## config.mk

```make
export PLATFORM = ihp-sg13g2
export DESIGN_NAME = btn_debouncer
export DESIGN_NICKNAME = d
export VERILOG_FILES = /design/src/rtl/btn_pkg.sv /design/src/rtl/sync_2ff.sv /design/src/rtl/btn_debouncer.sv
export SDC_FILE = /design/constraint.sdc
export NUM_CORES = 1
export LEC_CHECK = 0
export ABC_AREA = 1
export BUFFER_PORTS_ARGS = -buffer_cell sg13g2_buf_2
export CORE_MARGIN = 30
export CORE_UTILIZATION = 55
export DETAILED_ROUTE_END_ITERATION = 10
export GPL_TIMING_DRIVEN = 0
export HOLD_SLACK_MARGIN = 0.06
export PLACE_DENSITY_LB_ADDON = 0.05
export SYNTH_ARGS = -nofsm -noshare
export SYNTH_HDL_FRONTEND = slang
export SYNTH_SLANG_ARGS = --single-unit
```

## constraint.sdc

```tcl
create_clock -name i_clk -period 1.4 [get_ports i_clk]
set_clock_uncertainty 0.1 [all_clocks]
set_input_delay 0.14 -clock i_clk [delete_from_list [all_inputs] [get_ports i_clk]]
set_output_delay 0.14 -clock i_clk [all_outputs]
set_load 0.01 [all_outputs]
```

## src/rtl/btn_pkg.sv

```systemverilog
// Shared types and defaults for the push-button debouncer.
// Holds the FSM state encoding, the 100 MHz default limits and a counter-width helper.
package btn_pkg;

  typedef enum logic [1:0] {
    S_IDLE,
    S_PRESS_CHK,
    S_HELD,
    S_RELEASE_CHK
  } btn_state_e;

  localparam int DEFAULT_DEBOUNCE_LIMIT = 1_000_000;
  localparam int DEFAULT_LONG_LIMIT     = 100_000_000;

  // A limit of 1 still needs one bit to hold the value 0.
  function automatic int cnt_width(input int limit);
    return (limit <= 2) ? 1 : $clog2(limit);
  endfunction

endpackage

```

## src/rtl/sync_2ff.sv

```systemverilog
// Two-flop synchronizer for a single asynchronous level.
// Both flops clear to 0 on the asynchronous active-low reset.
module sync_2ff (
  input  logic i_clk,
  input  logic i_rst_n,
  input  logic i_d,
  output logic o_q
);

  logic meta_q;
  logic sync_q;

  always_ff @(posedge i_clk or negedge i_rst_n) begin
    if (!i_rst_n) begin
      meta_q <= 1'b0;
      sync_q <= 1'b0;
    end else begin
      meta_q <= i_d;
      sync_q <= meta_q;
    end
  end

  assign o_q = sync_q;

endmodule

```

## src/rtl/btn_debouncer.sv

```systemverilog
// Push-button debouncer: synchronizes the raw level, qualifies press/release
// over DEBOUNCE_LIMIT stable samples and flags a long press after LONG_LIMIT held cycles.
module btn_debouncer
  import btn_pkg::*;
#(
  parameter int DEBOUNCE_LIMIT = DEFAULT_DEBOUNCE_LIMIT,
  parameter int LONG_LIMIT     = DEFAULT_LONG_LIMIT
) (
  input  logic i_clk,
  input  logic i_rst_n,
  input  logic i_btn,
  output logic o_btn_level,
  output logic o_press_pulse,
  output logic o_release_pulse,
  output logic o_long_pulse
);

  localparam int DW = cnt_width(DEBOUNCE_LIMIT);
  localparam int LW = cnt_width(LONG_LIMIT);
  localparam logic [DW-1:0] DLAST = DW'(DEBOUNCE_LIMIT - 1);
  localparam logic [LW-1:0] LLAST = LW'(LONG_LIMIT - 1);

  if (DEBOUNCE_LIMIT < 1 || LONG_LIMIT <= DEBOUNCE_LIMIT) begin : g_bad_limits
    $error("btn_debouncer: need DEBOUNCE_LIMIT >= 1 and LONG_LIMIT > DEBOUNCE_LIMIT");
  end

  logic          btn_s;
  btn_state_e    state_q;
  logic [DW-1:0] dcnt_q;
  logic [LW-1:0] lcnt_q;
  logic          fired_q;
  logic          level_q;
  logic          press_q;
  logic          release_q;
  logic          long_q;

  sync_2ff u_sync (
    .i_clk   (i_clk),
    .i_rst_n (i_rst_n),
    .i_d     (i_btn),
    .o_q     (btn_s)
  );

  // Pulses default low each cycle and are raised only on the qualifying transition,
  // so at most one of them can be high in any cycle.
  always_ff @(posedge i_clk or negedge i_rst_n) begin
    if (!i_rst_n) begin
      state_q   <= S_IDLE;
      dcnt_q    <= '0;
      lcnt_q    <= '0;
      fired_q   <= 1'b0;
      level_q   <= 1'b0;
      press_q   <= 1'b0;
      release_q <= 1'b0;
      long_q    <= 1'b0;
    end else begin
      press_q   <= 1'b0;
      release_q <= 1'b0;
      long_q    <= 1'b0;
      case (state_q)
        S_IDLE: begin
          if (btn_s) begin
            state_q <= S_PRESS_CHK;
            dcnt_q  <= '0;
          end
        end
        S_PRESS_CHK: begin
          if (!btn_s) begin
            state_q <= S_IDLE;
            dcnt_q  <= '0;
          end else if (dcnt_q == DLAST) begin
            state_q <= S_HELD;
            level_q <= 1'b1;
            press_q <= 1'b1;
            lcnt_q  <= '0;
            fired_q <= 1'b0;
          end else begin
            dcnt_q <= dcnt_q + DW'(1);
          end
        end
        S_HELD: begin
          if (!btn_s) begin
            state_q <= S_RELEASE_CHK;
            dcnt_q  <= '0;
          end else if (lcnt_q == LLAST) begin
            // Saturated: fire once, then sit here until release.
            if (!fired_q) begin
              long_q  <= 1'b1;
              fired_q <= 1'b1;
            end
          end else begin
            lcnt_q <= lcnt_q + LW'(1);
          end
        end
        S_RELEASE_CHK: begin
          if (btn_s) begin
            state_q <= S_HELD;
          end else if (dcnt_q == DLAST) begin
            state_q   <= S_IDLE;
            level_q   <= 1'b0;
            release_q <= 1'b1;
            lcnt_q    <= '0;
          end else begin
            dcnt_q <= dcnt_q + DW'(1);
          end
        end
        default: state_q <= S_IDLE;
      endcase
    end
  end

  assign o_btn_level     = level_q;
  assign o_press_pulse   = press_q;
  assign o_release_pulse = release_q;
  assign o_long_pulse    = long_q;

endmodule
```

-- Word-level counts from Yosys, hierarchy flattened
Index checks and enable logic that the tools add are counted.
- $add $sub $neg: 2
- equal/unequal tests: 16
- mux-type cells: 37
- reductions and logical operators: 9
- operators with widths (cell ; count):
    two-way mux 27 bit ; 5
    two-way mux 20 bit ; 5
    one-hot mux 27 bit (3 select lines) ; 1
    one-hot mux 20 bit (4 select lines) ; 1
    adder 27 x 1 -> 27 bit, second input constant ; 1
    equality test 27 bit, second input constant ; 1
    adder 20 x 1 -> 20 bit, second input constant ; 1
    equality test 20 bit, second input constant ; 1
    two-way mux 1 bit ; 16
    AND reduction 5 bit ; 3
    two-way mux 2 bit ; 6
    != test 2 bit, second input constant ; 6
    one-hot mux 2 bit (4 select lines) ; 1
    != test 2 x 1 -> 1 bit, second input constant ; 3
    equality test 2 bit, second input constant ; 2
    one-hot mux 1 bit (2 select lines) ; 2
    AND reduction 4 bit ; 1
    nonzero test 2 bit ; 2
    != test 3 x 2 -> 1 bit, second input constant ; 1
    != test 3 bit, second input constant ; 1
    AND reduction 3 bit ; 1
    nonzero test 3 bit ; 1
    equality test 2 x 1 -> 1 bit, second input constant ; 1
    zero test 2 bit ; 1
- bits in registers: 56
- input bits: 3
- output and inout port bits: 4
- logic and storage cells: 74

-- Logic depth before layout (Yosys ltp)
Gate-level depths: netlist of run 1.
- depth in word-level cells: 4
- depth in mapped cells: 13
- gate-level depth less buffers: 13

-- Cells and area by module
A second synthesis of run 1 with hierarchy kept.
- cells, all modules: 335
- area, all modules: 5062.2 um^2
- by module, submodules not included (module ; times used ; cells each ; area each (um^2) ; seq. area each (um^2)):
    btn_debouncer ; 1 ; 333 ; 4964.2 ; 2645.4
    sync_2ff ; 1 ; 2 ; 98.0 ; 98.0

-- Worst setup path before layout of run 1
Ideal clock, no wire load.
- path kind: register to register
- start: reg dcnt_q[0]
- end: reg level_q (netlist: o_btn_level)
- library setup time: 0.119 ns
- arrival: 1.372 ns
- data required time: 1.181 ns
- setup slack: -0.191 ns
- stages on the path, launching flop included: 12
- buffers on the path: 1
- clock period less this slack: 1.591 ns
- cells stage by stage: dfrbpq_1 nand3_1 nor3_2 nand2_2 nor2_2 nand2_2 nand2_2 nand3_1 buf_4 nor2_2 inv_4 a21o_1
- word-level cells in the longest chain between the ends: 3
- elaborated cells on any way between the ends: 4
- classes of those cells: eq/ne (3); reduce/logical (1)
- RTL lines (item ; line ; source):
    from (decl) ; btn_debouncer.sv:29 ; logic [DW-1:0] dcnt_q;
    from (signal assigned) ; btn_debouncer.sv:78 ; dcnt_q <= dcnt_q + DW'(1);
    from (signal assigned) ; btn_debouncer.sv:104 ; dcnt_q <= dcnt_q + DW'(1);
    equality test 20 bit * ; btn_debouncer.sv:71, btn_debouncer.sv:98 ;
    != test 2 bit (no line) ; -- ;
    AND reduction 5 bit (no line) * ; -- ;
    to (signal assigned) ; btn_debouncer.sv:52 ; level_q <= 1'b0;
    to (signal assigned) ; btn_debouncer.sv:73 ; level_q <= 1'b1;
    to (signal assigned) ; btn_debouncer.sv:100 ; level_q <= 1'b0;
    to (decl) ; btn_debouncer.sv:32 ; logic level_q;
Every way passes the cells marked *; elsewhere a longest branch is shown, timed or not.
A chain may end at the register's enable or synchronous reset.

-- Final worst setup path of run 1
- start: reg dcnt_q[2]
- end: reg dcnt_q[19]
- word-level cells in the longest chain between the ends: 4
- elaborated cells on any way between the ends: 6
- classes of those cells: add/sub (1); eq/ne (1); mux (4)
- RTL lines (item ; line ; source):
    adder 20 x 1 -> 20 bit or equality test 20 bit (tied branches) ; -- ;
    two-way mux 20 bit * ; btn_debouncer.sv:71, btn_debouncer.sv:98 ;
    two-way mux 20 bit (on tied branches) ; btn_debouncer.sv:96, btn_debouncer.sv:68 ;
    one-hot mux 20 bit (4 select lines) * ; btn_debouncer.sv:60 ; case (state_q)
Every way passes the cells marked *; elsewhere a longest branch is shown, timed or not. The select of a mux whose other input is x is not followed.

==> results of run 1 <==
cell families (layout without fill, tap and decap cells):
| family | after synthesis | after routing |
|---|---|---|
| xor+xnor | 3 | 3 |
| simple gates | 192 | 192 |
| buf+inv | 53 | 171 |
| flops | 56 | 56 |
| compound gates | 46 | 46 |
synth_stat cells (all sizes together):
library cell	number
dfrbpq	56
nor2	51
inv	49
nand2	48
nor3	27
nand3	25
o21ai	23
a21oi	19
nand4	11
nand3b	8
nor2b	8
nand2b	5
buf	4
nor4	4
and2	3
a21o	2
a22oi	2
and3	2
xnor2	2
xor2	1
layer usage:
metal / routed length, µm / track usage [%] / vias to the layer above
Metal5: 0 / 0 / -
Metal4: 499 / 0.353 / 0
Metal3: 3630 / 7.53 / 100
Metal2: 5780 / 15.4 / 1245
Metal1: - / - / 1437
report_power, final:
part	internal (W)	switching [W]	total [W]
clock network	0.000294	0.000354	0.000648
logic	0.0000335	0.0000756	0.000109
registers	0.00217	0.00000742	0.00218
total	0.00250	0.000437	0.00294
repair_timing:
item / 4_1_cts / 5_1_grt
endpoints found under the hold margin: 1 / 0
pin swaps: 30 / 34
hold buffers: 1 / 0
gates resized for setup: 56 / 58
setup endpoints to repair: 42 / 52
setup buffers: 77 / 29
worst max-delay path: stages, from the launching register on:
cell and delay [ns]:
dfrbpq_2 0.20, nand3_1 0.10, buf_1 0.09, nor3_2 0.11, buf_1 0.10, buf_2 0.07
nand4_1 0.17, nor3_2 0.11, nand4_1 0.11, buf_2 0.12, nor3_2 0.10, nand3_1 0.09
nand2b_1 0.05, nor2b_1 0.09
stage by stage:
step,instances,setup slack (ns),util [%]
after global routing,468,-0.467,74.3
after floorplan,350,-0.182,-
final,468,-0.335,74.3
after detailed placement,373,-0.897,59.7
after global placement,356,-0.520,58.3
after CTS,461,-0.270,71.3
flip-flops by register name (all words and copies together), names as in the netlist:
register         cells
o_press_pulse        1
lcnt_q              27
o_long_pulse         1
o_btn_level          1
o_release_pulse      1
state_q              2
u_sync.o_q           1
u_sync.meta_q        1
fired_q              1
dcnt_q              20
layout make-up:
type | instances | share of cell area [%]
sequential | 56 | 40.3
multi-input combinational | 241 | 36.3
timing repair buffer | 102 | 15.4
inverter | 49 | 4.46
clock buffer | 16 | 2.65
buffer | 4 | 0.902
worst min-delay path by stage:
stage / slack, ns / cells past startpoint / start / to
after floorplan: 0.07 / 0 / i_btn / u_sync.meta_q
after global placement: 0.09 / 0 / u_sync.meta_q / u_sync.o_q
after detailed placement: 0.09 / 0 / u_sync.meta_q / u_sync.o_q
after CTS: 0.10 / 0 / u_sync.meta_q / u_sync.o_q
after global routing: 0.11 / 0 / u_sync.meta_q / u_sync.o_q
final: 0.1 / 0 / u_sync.meta_q / u_sync.o_q
==> metrics.cfg, run 1 <==
[outcome]
outcome=finished with violations
violations=negative setup slack

[detailed_routing]
drc=0
vias_per_cell=5.94
drt_wl_total_um=9910
vias=2782
drtAntennaViolNets=0
drtIter0Drc=147
routedWlPerCell_um=21.2
firstDrtPassIters=5

[logic_synthesis]
ys_types=30
synth_top_area_cell=dfrbpq_1
synth_fp_nets=353
syn_area_um2=5260
synth_top_area_share_pct=52.2
synth_comb_area_leader=simple AND/OR/NAND/NOR gates
ys_top_cells_by_area=dfrbpq_1, nand2_1, nor2_1
ys_warn_count=1
avgSynthCellArea_um2=15.0
synth_compound_area_share_pct=8.25
synthSimpleGateAreaFrac_pct=32.3
ys_seq_elements=56
synth_mux_area_share_pct=0
syn_inst=350
ys_seq_area_share_pct=52.2
synthXorXnorAreaFrac_pct=0.828

[clocking]
cts.htree.levels=3
cts_buffers=9
root_buffer=buf_4
clk_latency_ns=0.24
cts_buffer_depth=2
clk_pin_slew_ns=0.05
cts_sinks=56
tritoncts=done

[setup_path]
critical_path_class=flip-flop to flip-flop
cp_data_required_time_ns=1.42
rr_worst_depth=13
critPathLaunchType=flip-flop
reg2reg_slack_ns=-0.33
r2r-start=dcnt_q[2]
crit_end=dcnt_q[19]
cp_max_fo=4
cp-end-kind=flip-flop
r2r-end=dcnt_q[19]
crit_arrival_ns=1.75
crit_start=dcnt_q[2]

[floorplan]
fp.dieW_um=158
initial_core_util_pct=57.1
ios=7
coreArea_um2=9210
die-area_um2=24900
die_y_um=158
rows=25
tap_cells=0

[placement]
dpl_cell_area_um2=5490
gp_congestion=0.459
dp_hpwl_um=6080
portBuffers=6

[final_layout]
drive_above_1_share_pct=31.4
final_cell_mix=buf_1, dfrbpq_1, inv_1
area_delta_synth_final_pct=30.1
multi_input_area_um2=2480
seqCellArea_um2=2760
layout_commonest_cell=buf_1
fin_area_um2=6840
fillers=384
diodes=0
nNetsFinal=466

[grt]
antenna_found_initial=0
grt_use_total_pct=5.58
grt_pass1_wl_um=16000
grt_max_degree=9
grt_pass1_vias=2766
grt.overflow.total=0

[sta]
finalSetupTns_ns=-9.47
timing.fmax_ghz=0.576
fin_crit_sh_pct=124
worst_pin_slew_ns=0.232
relSlewSlack_pct=90.7
period_needed_ns=1.73
rsz0062_at_grt=yes
slew_viol_final=0
hold_violations=0
setup_ws_ns=-0.335
drv_fanout=0
setup_violations=43
hold_slack_ns=0.0972

[flow_run]
max_cap_viol_count=0

[pwr]
p_leak_nw=196
p_per_area_nw_per_um2=430
ir_drop_uv=3790
power_w=0.00294

[min_path]
hp-class=flip-flop to flip-flop

Note: power is estimated with default switching activity, not from simulation.
==> run 2: changes to the inputs <==
--- a/config.mk
+++ b/config.mk
@@ -8,8 +8,9 @@
 export ABC_AREA = 1
 export BUFFER_PORTS_ARGS = -buffer_cell sg13g2_buf_2
 export CORE_MARGIN = 30
-export CORE_UTILIZATION = 55
+export CORE_UTILIZATION = 45
 export DETAILED_ROUTE_END_ITERATION = 10
+export GPL_ROUTABILITY_DRIVEN = 0
 export GPL_TIMING_DRIVEN = 0
 export HOLD_SLACK_MARGIN = 0.06
 export PLACE_DENSITY_LB_ADDON = 0.05
==> run 2 against run 1 <==
  * The flow still finishes with violations (negative setup slack)
  * Critical path depth shrank 2
  * Via count shrank 2.3%
  * Worst hold slack gained 0.010 ns
  * Register-to-register slack gained 0.03 ns
  * Core utilization shrank 14 points
  * Sequential cell count is the same
  * Clock power shrank 2%
  * Wire length grew 4.1%
  * Cell area grew 1.0%
  * Critical path type unchanged
  * Highest routed layer unchanged
==> metrics.cfg, run 2 (synthesis results as in run 1) <==
[outcome]
outcome=finished with violations
violations=negative setup slack

[final_layout]
diodes=0
layout_commonest_cell=buf_1
nNetsFinal=469
seqCellArea_um2=2770
multi_input_area_um2=2500
final_cell_mix=buf_1, dfrbpq_1, inv_1
fin_area_um2=6910
largest_register=lcnt_q
drive_above_1_share_pct=34.5
fillers=608
reg_top3=lcnt_q: 27 flops, dcnt_q: 20 flops, state_q: 2 flops
area_delta_synth_final_pct=31.4
largest_register_ffs=27

[placement]
dp_slack_ns=-0.901
dp_hpwl_um=6350
dpl_cell_area_um2=5490
portBuffers=6

[setup_path]
cp_data_required_time_ns=1.42
rr_worst_depth=11
crit_chain=nand3_1 > nor3_2 > buf_2 > nand4_1 > nor3_2 > nand4_1 > buf_2 > nor3_2 > nand3_1 > nand2b_1 > nor2b_1
r2r-end=dcnt_q[19]
critical_path.most_common_cell=nor3_2
cpMaxStageDelayCell=dfrbpq_2
cp-end-kind=flip-flop
critPathLaunchType=flip-flop
crit_path_max_incr_delay_ns=0.20
reg2reg_slack_ns=-0.31
cp_max_fo=4
r2r-start=dcnt_q[2]
critical_path_class=flip-flop to flip-flop
crit_arrival_ns=1.73

[detailed_routing]
drt_wl_total_um=10300
vias_per_cell=5.78
drc=0
drtAntennaViolNets=0
drtIter0Drc=156
vias=2717
firstDrtPassIters=4
routedWlPerCell_um=22.0

[sta]
slew_viol_final=0
rsz0062_at_grt=yes
timing.fmax_ghz=0.586
finalSetupTns_ns=-7.75
hold_violations=0
worst_pin_slew_ns=0.250
relSlewSlack_pct=90.0
fin_crit_sh_pct=122
setup_violations=41
period_needed_ns=1.71
setup_ws_ns=-0.308
drv_fanout=0

[floorplan]
fp.dieW_um=168
rows=28
tap_cells=0
coreArea_um2=11400
die_y_um=168
ios=7
initial_core_util_pct=46.2
die-area_um2=28300

[pwr]
p_per_area_nw_per_um2=424
p_leak_nw=319
power_w=0.00293
ir_drop_uv=4560

[clocking]
clk_pin_slew_ns=0.05
cts.htree.levels=3
cts_sinks=56
cts_buffer_depth=2
tritoncts=done
clk_latency_ns=0.24
root_buffer=buf_4
cts_buffers=9

[grt]
grt_pass1_wl_um=16200
grt_use_total_pct=4.90
grt.overflow.total=0
grt_max_degree=9
antenna_found_initial=0
grt_pass1_vias=2754

[min_path]
hold_depth=0
min_from=u_sync.meta_q
min_to=u_sync.o_q
hp-class=flip-flop to flip-flop

[flow_run]
max_cap_viol_count=0

## run 2: cell count changes in the layout (fill, tap and decap cells not counted), moves of 3 or more
cell and delta:
buf_2 -4, inv_1 -3, buf_1 +4, buf_8 +3
dfrbpq_1 -8, dfrbpq_2 +8
## run 2: worst max path at each step
stage | from | end | slack, ns | cells after the start
2_1_floorplan | dcnt_q[1] | o_btn_level | -0.18 | 11
3_3_place_gp | dcnt_q[0] | o_btn_level | -0.54 | 11
3_5_place_dp | dcnt_q[0] | lcnt_q[26] | -0.90 | 15
4_1_cts | dcnt_q[0] | lcnt_q[26] | -0.27 | 15
5_1_grt | dcnt_q[2] | dcnt_q[19] | -0.40 | 11
6_report | dcnt_q[2] | dcnt_q[19] | -0.31 | 11
## run 2: final cells by class
class,instances,share of cell area (%)
repair buffers,105,15.6
plain buffers,4,0.893
inverters,49,4.65
clock buffers,15,2.52
flip-flops and latches,56,40.1
multi-input cells,241,36.2
## run 2: per-stage QoR
step | std cells | utilization (%) | hold slack, ns
3_5_place_dp | 372 | 48.2 | 0.0905
4_1_cts | 459 | 57.5 | 0.108
3_3_place_gp | 356 | 47.2 | 0.0844
6_report | 470 | 60.7 | 0.107
5_1_grt | 470 | 60.7 | 0.111
2_1_floorplan | 350 | - | 0.0722
## run 2: report_power, final
part           internal (W)  switching [W]  total (W)
Combinational     0.0000348      0.0000771   0.000112
Clock              0.000286       0.000352   0.000638
Sequential          0.00218     0.00000690    0.00218
## run 2: repair_timing
item	CTS	global route
hold buffers	1	0
resized for setup	58	81
setup buffers	79	36
cloned	0	0
endpoints found under the setup margin	44	53
pin swaps	30	41
endpoints found under the hold margin	1	0
## run 2: routing by layer
layer / routed length, µm / global-route usage [%] / vias to the layer above
Metal3: 3830 / 6.98 / 66
Metal4: 401 / 0.347 / 0
Metal5: 0 / 0 / -
Metal2: 6090 / 13.0 / 1202
Metal1: - / - / 1449
## run 2: worst max-delay path: cells and delay by family (launching register included)
| kind | cells | cell delay [ns] |
|---|---|---|
| AND/OR/NAND/NOR | 9 | 1.05 |
| buffers and inverters | 2 | 0.25 |
| flip-flops | 1 | 0.20 |
==> run 3: changes to the inputs <==
--- a/config.mk
+++ b/config.mk
@@ -6,10 +6,10 @@
 export NUM_CORES = 1
 export LEC_CHECK = 0
 export ABC_AREA = 1
-export BUFFER_PORTS_ARGS = -buffer_cell sg13g2_buf_2
 export CORE_MARGIN = 30
 export CORE_UTILIZATION = 45
 export DETAILED_ROUTE_END_ITERATION = 10
+export DONT_BUFFER_PORTS = 1
 export GPL_ROUTABILITY_DRIVEN = 0
 export GPL_TIMING_DRIVEN = 0
 export HOLD_SLACK_MARGIN = 0.06
==> run 3 against run 2 <==
  * The flow finishes with violations (max-fanout violations, negative setup slack)
  * Via count fell by 1.4%
  * Sequential power barely moved
  * Final cell count fell by 1.9%
  * Die area did not move
  * Critical path depth did not move
  * Worst hold slack got worse by 0.0075 ns
  * Sequential share of layout area rose by 0.53 points
  * Core utilization fell by 0.91 points
  * Register-to-register slack improved by 0.03 ns
  * First-iteration DRC count fell by 18%
  * Sequential cell count did not move
  * Combinational power fell by 4%
  * Highest routed layer unchanged
==> metrics.cfg, run 3 (synthesis results as in run 1) <==
[grt]
grt_max_degree=57
grt_pass1_vias=2572
grt_pass1_wl_um=15200
grt_use_total_pct=4.57
grt.overflow.total=0
antenna_found_initial=0

[sta]
drv_fanout=1
relSlewSlack_pct=92.9
fin_crit_sh_pct=120
setup_ws_ns=-0.280
rsz0062_at_grt=yes
hold_violations=0
setup_violations=43
worst_pin_slew_ns=0.178
timing.fmax_ghz=0.595
slew_viol_final=0
hold_slack_ns=0.0998
period_needed_ns=1.68

[pwr]
p_leak_nw=323
p_per_area_nw_per_um2=433
ir_drop_uv=5810

[setup_path]
crit_arrival_ns=1.70
reg2reg_slack_ns=-0.28
r2r-start=dcnt_q[2]
cp-end-kind=flip-flop
critPathLaunchType=flip-flop
cpMaxStageDelayCell=dfrbpq_2
cp_max_fo=4
rr_worst_depth=11
r2r-end=dcnt_q[19]
crit_chain=nand3_1 > nor3_2 > buf_2 > nand4_1 > nor3_2 > nand4_1 > buf_2 > nor3_2 > nand3_1 > nand2b_1 > nor2b_1
cp_data_required_time_ns=1.42
critical_path.most_common_cell=nor3_2
crit_path_max_incr_delay_ns=0.20
critical_path_class=flip-flop to flip-flop

[final_layout]
drive_above_1_share_pct=29.5
largest_register=lcnt_q
nNetsFinal=459
largest_register_ffs=27
area_delta_synth_final_pct=29.5
final_cell_mix=buf_1, dfrbpq_1, nand2_1
fillers=622
diodes=0
layout_commonest_cell=buf_1
fin_area_um2=6810
reg_top3=lcnt_q: 27 flops, dcnt_q: 20 flops, state_q: 2 flops

[floorplan]
die_y_um=168
initial_core_util_pct=46.2
tap_cells=0
coreArea_um2=11400
rows=28
die-area_um2=28300
ios=7
fp.dieW_um=168

[clocking]
tritoncts=done
cts.htree.levels=3
clk_pin_slew_ns=0.05
root_buffer=buf_4
cts_buffers=9
clk_latency_ns=0.24
cts_sinks=56
cts_buffer_depth=2

[min_path]
hp-class=flip-flop to flip-flop
min_from=u_sync.meta_q
min_to=u_sync.o_q
hold_depth=0

[detailed_routing]
drtIter0Drc=128
drt_wl_total_um=9810
firstDrtPassIters=4
drtAntennaViolNets=0
vias_per_cell=5.81
routedWlPerCell_um=21.3
drc=0
vias=2678

[placement]
dp_hpwl_um=5640
dp_slack_ns=-0.911
portBuffers=0
dpl_cell_area_um2=5360

[outcome]
outcome=finished with violations
violations=max-fanout violations, negative setup slack

[flow_run]
max_cap_viol_count=0

-- run 3: critical path: cells and delay by family (launching register included) --
family / cells / cell delay (ns)
flops: 1 / 0.20
buf+inv: 2 / 0.25
simple gates: 9 / 1.01
-- run 3: per-layer routing --
metal,wire (µm),GRT usage [%],vias to the layer above
Metal1,-,-,1426
Metal2,5830,12.7,1168
Metal5,0,0,-
Metal3,3490,6.20,84
Metal4,489,0.158,0
-- run 3: final cells by class --
| class | instances | area [µm²] | share of cell area [%] |
|---|---|---|---|
| clock buffers | 16 | 181 | 2.67 |
| flip-flops and latches | 56 | 2770 | 40.7 |
| multi-input cells | 241 | 2420 | 35.6 |
| repair buffers | 95 | 1050 | 15.5 |
| plain buffers | 4 | 61.7 | 0.906 |
| inverters | 49 | 321 | 4.72 |
-- run 3: worst max path at each step --
stage | start | to | cells past startpoint
final | dcnt_q[2] | dcnt_q[19] | 11
after global routing | dcnt_q[2] | lcnt_q[26] | 16
after CTS | dcnt_q[0] | lcnt_q[26] | 15
after detailed placement | dcnt_q[0] | lcnt_q[26] | 15
after global placement | dcnt_q[0] | o_btn_level | 11
after floorplan | dcnt_q[1] | o_btn_level | 11
-- run 3: per-stage QoR --
stage | total power, W | std cells | TNS [ns] | utilization [%]
after floorplan | 0.00226 | 350 | -4.31 | -
after global placement | 0.00228 | 350 | -15.76 | 46.7
after detailed placement | 0.00228 | 356 | -20.69 | 47.1
after CTS | 0.00294 | 442 | -10.25 | 55.8
after global routing | 0.00304 | 461 | -11.54 | 59.8
final | 0.00295 | 461 | -7.88 | 59.8
-- run 3: repair_timing --
action                                 4_1_cts  5_1_grt
setup endpoints to repair                   44       53
setup buffers                               77       36
hold buffers                                 1        2
resized for setup                           42       63
endpoints found under the hold margin       57       56
pin swaps                                   26       40
-- run 3: where the power goes --
part | switching, W | internal, W | total, W
registers | 0.00000668 | 0.00217 | 0.00218
logic | 0.0000730 | 0.0000337 | 0.000107
clock network | 0.000365 | 0.000294 | 0.000659
